File: config.mk
export PLATFORM = asap7
export DESIGN_NAME = c17_bist_ctrl
export DESIGN_NICKNAME = d
export VERILOG_FILES = /design/src/rtl/c17_bist_ctrl.sv
export SDC_FILE = /design/constraint.sdc
export NUM_CORES = 1
export LEC_CHECK = 0
export BUFFER_PORTS_ARGS = -buffer_cell BUFx4_ASAP7_75t_R
export CORE_ASPECT_RATIO = 0.8
export CORE_MARGIN = 3
export CORE_UTILIZATION = 30
export CORNER = WC
export CTS_BUF_LIST = BUFx4_ASAP7_75t_R BUFx8_ASAP7_75t_R
export CTS_CLUSTER_SIZE = 30
export DETAILED_ROUTE_END_ITERATION = 16
export GPL_TIMING_DRIVEN = 0
export PLACE_DENSITY_LB_ADDON = 0.08
export SYNTH_ARGS = -nofsm -noshare
export SYNTH_HDL_FRONTEND = slang
export SYNTH_SLANG_ARGS = --single-unit
File: constraint.sdc
# times in ps, capacitances in fF
create_clock -name clk -period 370 [get_ports clk]
set_clock_uncertainty 10 [all_clocks]
set_input_delay 74 -clock clk [delete_from_list [all_inputs] [get_ports clk]]
set_output_delay 74 -clock clk [all_outputs]
set_load 2 [all_outputs]
File: src/rtl/c17_bist_ctrl.sv
`default_nettype none
//------------------------------------------------------------------------------
// Module   : c17_bist_ctrl
// Brief    : LFSR pattern generator + MISR response compactor driving a c17
//            block under test, with pass/fail against a golden signature.
// Revision : 1.0 - initial release
//------------------------------------------------------------------------------
module c17_bist_ctrl #(
  parameter int unsigned PATTERN_COUNT = 31,
  parameter int unsigned RESP_LAT      = 0,
  parameter logic [4:0]  LFSR_SEED     = 5'h01,
  parameter logic [7:0]  GOLDEN_SIG    = 8'h00
) (
  input  logic       clk,
  input  logic       rst_n,
  input  logic       start,
  input  logic       abort,
  output logic [4:0] pat_out,
  output logic       pat_valid,
  input  logic [1:0] resp_in,
  output logic       busy,
  output logic       done,
  output logic       pass,
  output logic [7:0] signature,
  output logic [4:0] pat_cnt
);

  typedef enum logic [1:0] {
    ST_IDLE  = 2'd0,
    ST_RUN   = 2'd1,
    ST_DRAIN = 2'd2,
    ST_DONE  = 2'd3
  } state_e;

  state_e     state_q, state_d;
  logic [4:0] lfsr_q, lfsr_d;
  logic [7:0] sig_q, sig_d;
  logic [4:0] cnt_q, cnt_d;
  logic [1:0] drain_q, drain_d;
  logic       pass_q, pass_d;
  logic       pipe_clr;
  logic       cap_vld;

  assign pat_valid = (state_q == ST_RUN);
  assign pat_out   = pat_valid ? lfsr_q : 5'h00;
  assign busy      = (state_q == ST_RUN) || (state_q == ST_DRAIN);
  assign done      = (state_q == ST_DONE);
  assign pass      = pass_q & done;
  assign signature = sig_q;
  assign pat_cnt   = cnt_q;

  // An aborting cycle, or a fresh start, empties the capture pipe and captures nothing.
  assign pipe_clr = abort | (start & ((state_q == ST_IDLE) || (state_q == ST_DONE)));

  generate
    if (RESP_LAT > 0) begin : g_pipe
      logic [RESP_LAT-1:0] vpipe_q, vpipe_d;

      always_comb begin
        vpipe_d    = '0;
        vpipe_d[0] = pat_valid;
        for (int i = 1; i < RESP_LAT; i++) begin
          vpipe_d[i] = vpipe_q[i-1];
        end
        if (pipe_clr) begin
          vpipe_d = '0;
        end
      end

      always_ff @(posedge clk) begin
        if (!rst_n) begin
          vpipe_q <= '0;
        end else begin
          vpipe_q <= vpipe_d;
        end
      end

      assign cap_vld = vpipe_q[RESP_LAT-1] & ~pipe_clr;
    end else begin : g_nopipe
      assign cap_vld = pat_valid & ~pipe_clr;
    end
  endgenerate

  always_comb begin
    state_d = state_q;
    lfsr_d  = lfsr_q;
    sig_d   = sig_q;
    cnt_d   = cnt_q;
    drain_d = drain_q;
    pass_d  = pass_q;

    if (abort) begin
      state_d = ST_IDLE;
      pass_d  = 1'b0;
    end else begin
      if (cap_vld) begin
        sig_d = {sig_q[6:0], sig_q[7] ^ sig_q[5] ^ sig_q[4] ^ sig_q[3]} ^ {6'b0, resp_in};
      end

      case (state_q)
        ST_IDLE, ST_DONE: begin
          if (start) begin
            state_d = ST_RUN;
            lfsr_d  = LFSR_SEED;
            sig_d   = 8'h00;
            cnt_d   = 5'd0;
            pass_d  = 1'b0;
          end
        end
        ST_RUN: begin
          lfsr_d = {lfsr_q[3:0], lfsr_q[4] ^ lfsr_q[2]};
          cnt_d  = cnt_q + 5'd1;
          if (cnt_d == 5'(PATTERN_COUNT)) begin
            drain_d = 2'd0;
            state_d = (RESP_LAT > 0) ? ST_DRAIN : ST_DONE;
          end
        end
        ST_DRAIN: begin
          drain_d = drain_q + 2'd1;
          if (drain_q == 2'(RESP_LAT - 1)) begin
            state_d = ST_DONE;
          end
        end
        default: state_d = ST_IDLE;
      endcase

      // Last capture lands on the same edge as DONE entry, so compare the next signature.
      if ((state_d == ST_DONE) && (state_q != ST_DONE)) begin
        pass_d = (sig_d == GOLDEN_SIG);
      end
    end
  end

  always_ff @(posedge clk) begin
    if (!rst_n) begin
      state_q <= ST_IDLE;
      lfsr_q  <= LFSR_SEED;
      sig_q   <= 8'h00;
      cnt_q   <= 5'd0;
      drain_q <= 2'd0;
      pass_q  <= 1'b0;
    end else begin
      state_q <= state_d;
      lfsr_q  <= lfsr_d;
      sig_q   <= sig_d;
      cnt_q   <= cnt_d;
      drain_q <= drain_d;
      pass_q  <= pass_d;
    end
  end

endmodule
`default_nettype wire
==> results.json <==
{
  "p_leak_nw": 453,
  "hold_viol": 0,
  "violations": "negative setup slack",
  "critPathArrivalTime_ps": 461,
  "worst_pin_slew_ps": 97.1,
  "grt_setup_unrepaired": "true",
  "post_synth_num_cell_types": 35,
  "htreeDepth": 1,
  "crit_start": "state_q[1]",
  "m4_length_um": 38,
  "num_vias": 1644,
  "yosysMostFrequentCell": "DFFHQNx1",
  "ys.warnings.count": 1,
  "ir_worst_vdd_uv": 1170,
  "required_ps": 421,
  "fmax_ghz": 2.44,
  "hpwlAfterDp_um": 420,
  "wire_per_inst_um": 2.05,
  "portBuffers": 26,
  "clockRootBuffer": "BUFx4",
  "synthCells": 167,
  "clock_latency_ps": 80,
  "critPathMaxStageDelay_ps": 93,
  "synthTopCellsByArea": "DFFHQNx1, NOR2x1, INVx1",
  "netlist.top_cell.by_area": "DFFHQNx1",
  "track_usage_pct": 3.12,
  "timing.critical_path.cells": "BUFx3, OR2x2, OA31x2, AO21x1, AND4x1, AND5x1, AO32x1",
  "cts_buffer_depth": 2,
  "dr_wl_m3_um": 251,
  "min_path_type": "in -> reg",
  "stdcell_count": 266,
  "status": "finished, violations left",
  "critPathCaptureType": "flip-flop",
  "holdWs_ps": 21.9,
  "syn_nets": 173,
  "via_per_inst": 6.18,
  "ys_ff_latch": 23,
  "first_pass_iters": 3,
  "synth-async-reset-ratio_pct": 0,
  "r2r-start": "state_q[1]",
  "cap_violations": 0,
  "synthesis.area_um2": 21.2,
  "setup_viol": 13,
  "numCtsBuffers": 3,
  "synthTopCellsByCount": "DFFHQNx1, INVx1, NOR2x1",
  "synth_top_area_share_pct": 31.7,
  "routabilityCongestion": 0.528,
  "die_h_um": 13.5,
  "path_max_fanout": 3,
  "grt_max_degree": 14,
  "grt_pass1_vias": 1570,
  "finalCritPeriodShare_pct": 111,
  "timing.final.max_slew_violations": 0,
  "power.density_nw_per_um2": 4050,
  "worstSetupPathType": "reg -> reg",
  "ant_nets": 0,
  "core_area_um2": 65.6,
  "diodes": 0,
  "relSlewSlack_pct": 69.7,
  "clk_pin_slew_worst_paths_ps": 43,
  "dieWidth_um": 15.4,
  "syn_avg_cell_area_um2": 0.127,
  "finalCriticalPeriod_ps": 410,
  "drc": 0,
  "cts_tree": "done",
  "start_kind": "flip-flop",
  "drive_gt1_share_pct": 49.1,
  "num_io_pins": 28,
  "worstHoldStart": "abort",
  "wirelength_um": 545,
  "dieArea_um2": 208,
  "synthFlopType": "DFFHQNx1",
  "synthToLayoutAreaGrowth_pct": 35.4,
  "wl_m2_um": 236,
  "setup_slack_ps": -39.9,
  "nets": 221,
  "num_rows": 26,
  "grt-ovfl-total": 0,
  "hold_buffers": 0,
  "critPathSlowestCell": "DFFHQNx1",
  "drt_first_iter_violations": 30,
  "cts.sinks": 23,
  "initial_core_util_pct": 32.3,
  "grt_pass1_wl_um": 828,
  "ys_seq_area_share_pct": 31.7,
  "dp.cells": 245
}
[timing repair]
action | in CTS | in global routing
pin swaps | 14 | 9
setup buffers | 15 | 4
resized for setup | 42 | 14
endpoints found under the setup margin | 14 | 23
cloned | 1 | 0
[worst max-delay path, delay by kind of cell (launching register included)]
kind | cells | cell delay (ps)
flip-flops | 1 | 93
AND/OR/NAND/NOR | 3 | 130
AO/OA/AOI/OAI | 3 | 119
buffers and inverters | 1 | 40
[power by group]
part	switching (mW)	internal, mW	total, mW
Sequential	0.00150	0.0589	0.0604
Clock	0.0194	0.0121	0.0315
Combinational	0.0118	0.0122	0.0244
[layout make-up]
| cell class | instances | area (um2) |
|---|---|---|
| flip-flops and latches | 23 | 6.71 |
| plain buffers | 9 | 1.21 |
| repair buffers | 45 | 4.97 |
| clock inverters | 1 | 0.0583 |
| well taps | 52 | 1.52 |
| fillers | 350 | 36.9 |
| multi-input cells | 110 | 12.7 |
| clock buffers | 3 | 0.306 |
| inverters | 23 | 1.24 |
[metal layers]
metal / part of all wire (%) / global-route usage, %
M2: 43 / 7.08
M3: 46 / 5.92
M4: 7.0 / 1.38
M5: 3.3 / 0.677
M6: 0 / 0
M7: 0 / 0
[state kept, by name, summed over array words and instances (netlist names)]
| name | flops |
|---|---|
| lfsr_q | 5 |
| pat_cnt | 5 |
| signature | 8 |
| state_q | 2 |
| drain_q | 2 |
| pass_q | 1 |
[path summary, 6_finish.rpt]
path,to,slack [ps],cells past startpoint
worst max-delay path,pass_q,-40,7
worst min-delay path,signature[7],22,3
worst max register to register,pass_q,-40,7
worst min register to register,lfsr_q[3],81,1
[layout by cell type (no fill, tap or decap), types with 2 or more instances in the layout]
cell type / instances
BUFx4: 20
NOR2x1: 11
NAND2x1: 4
NAND2x2: 8
BUFx6f: 20
AND2x4: 2
INVx1: 16
OR4x1: 4
AND2x2: 6
AOI211x1: 4
AND3x1: 7
NOR2x2: 2
INVx2: 5
OAI21x1: 2
AOI21x1: 6
OR3x1: 9
OA22x2: 2
BUFx2: 9
XOR2x2: 2
AOI22x1: 2
DFFHQNx1: 23
OR2x2: 4
AO21x1: 8
OA21x2: 7
XNOR2x2: 4
AO32x1: 3
OAI22x1: 5
BUFx3: 7
[through the flow]
step | setup WS (ps) | setup TNS [ps] | power (mW) | util [%] | cell area (um2)
5_1_grt | -49.6 | -548 | 0.120 | 43.8 | 28.7
4_1_cts | -39.9 | -403 | 0.116 | 42.8 | 28.1
6_report | -39.9 | -397 | 0.116 | 43.8 | 28.7
2_1_floorplan | -37.4 | -69.3 | 0.0776 | - | 21.3
3_3_place_gp | -60.0 | -215 | 0.0832 | 38.8 | 25.5
3_5_place_dp | -61.1 | -242 | 0.0834 | 38.8 | 25.5
[kinds of logic after synthesis]
family	after synthesis	synth area share (%)
AND/OR/NAND/NOR	61	26.7
AO/OA/AOI/OAI	43	25.9
buffers and inverters	34	11.2
flip-flops	23	31.7
XOR/XNOR	6	4.54
Power figures use the tool's default switching activity.
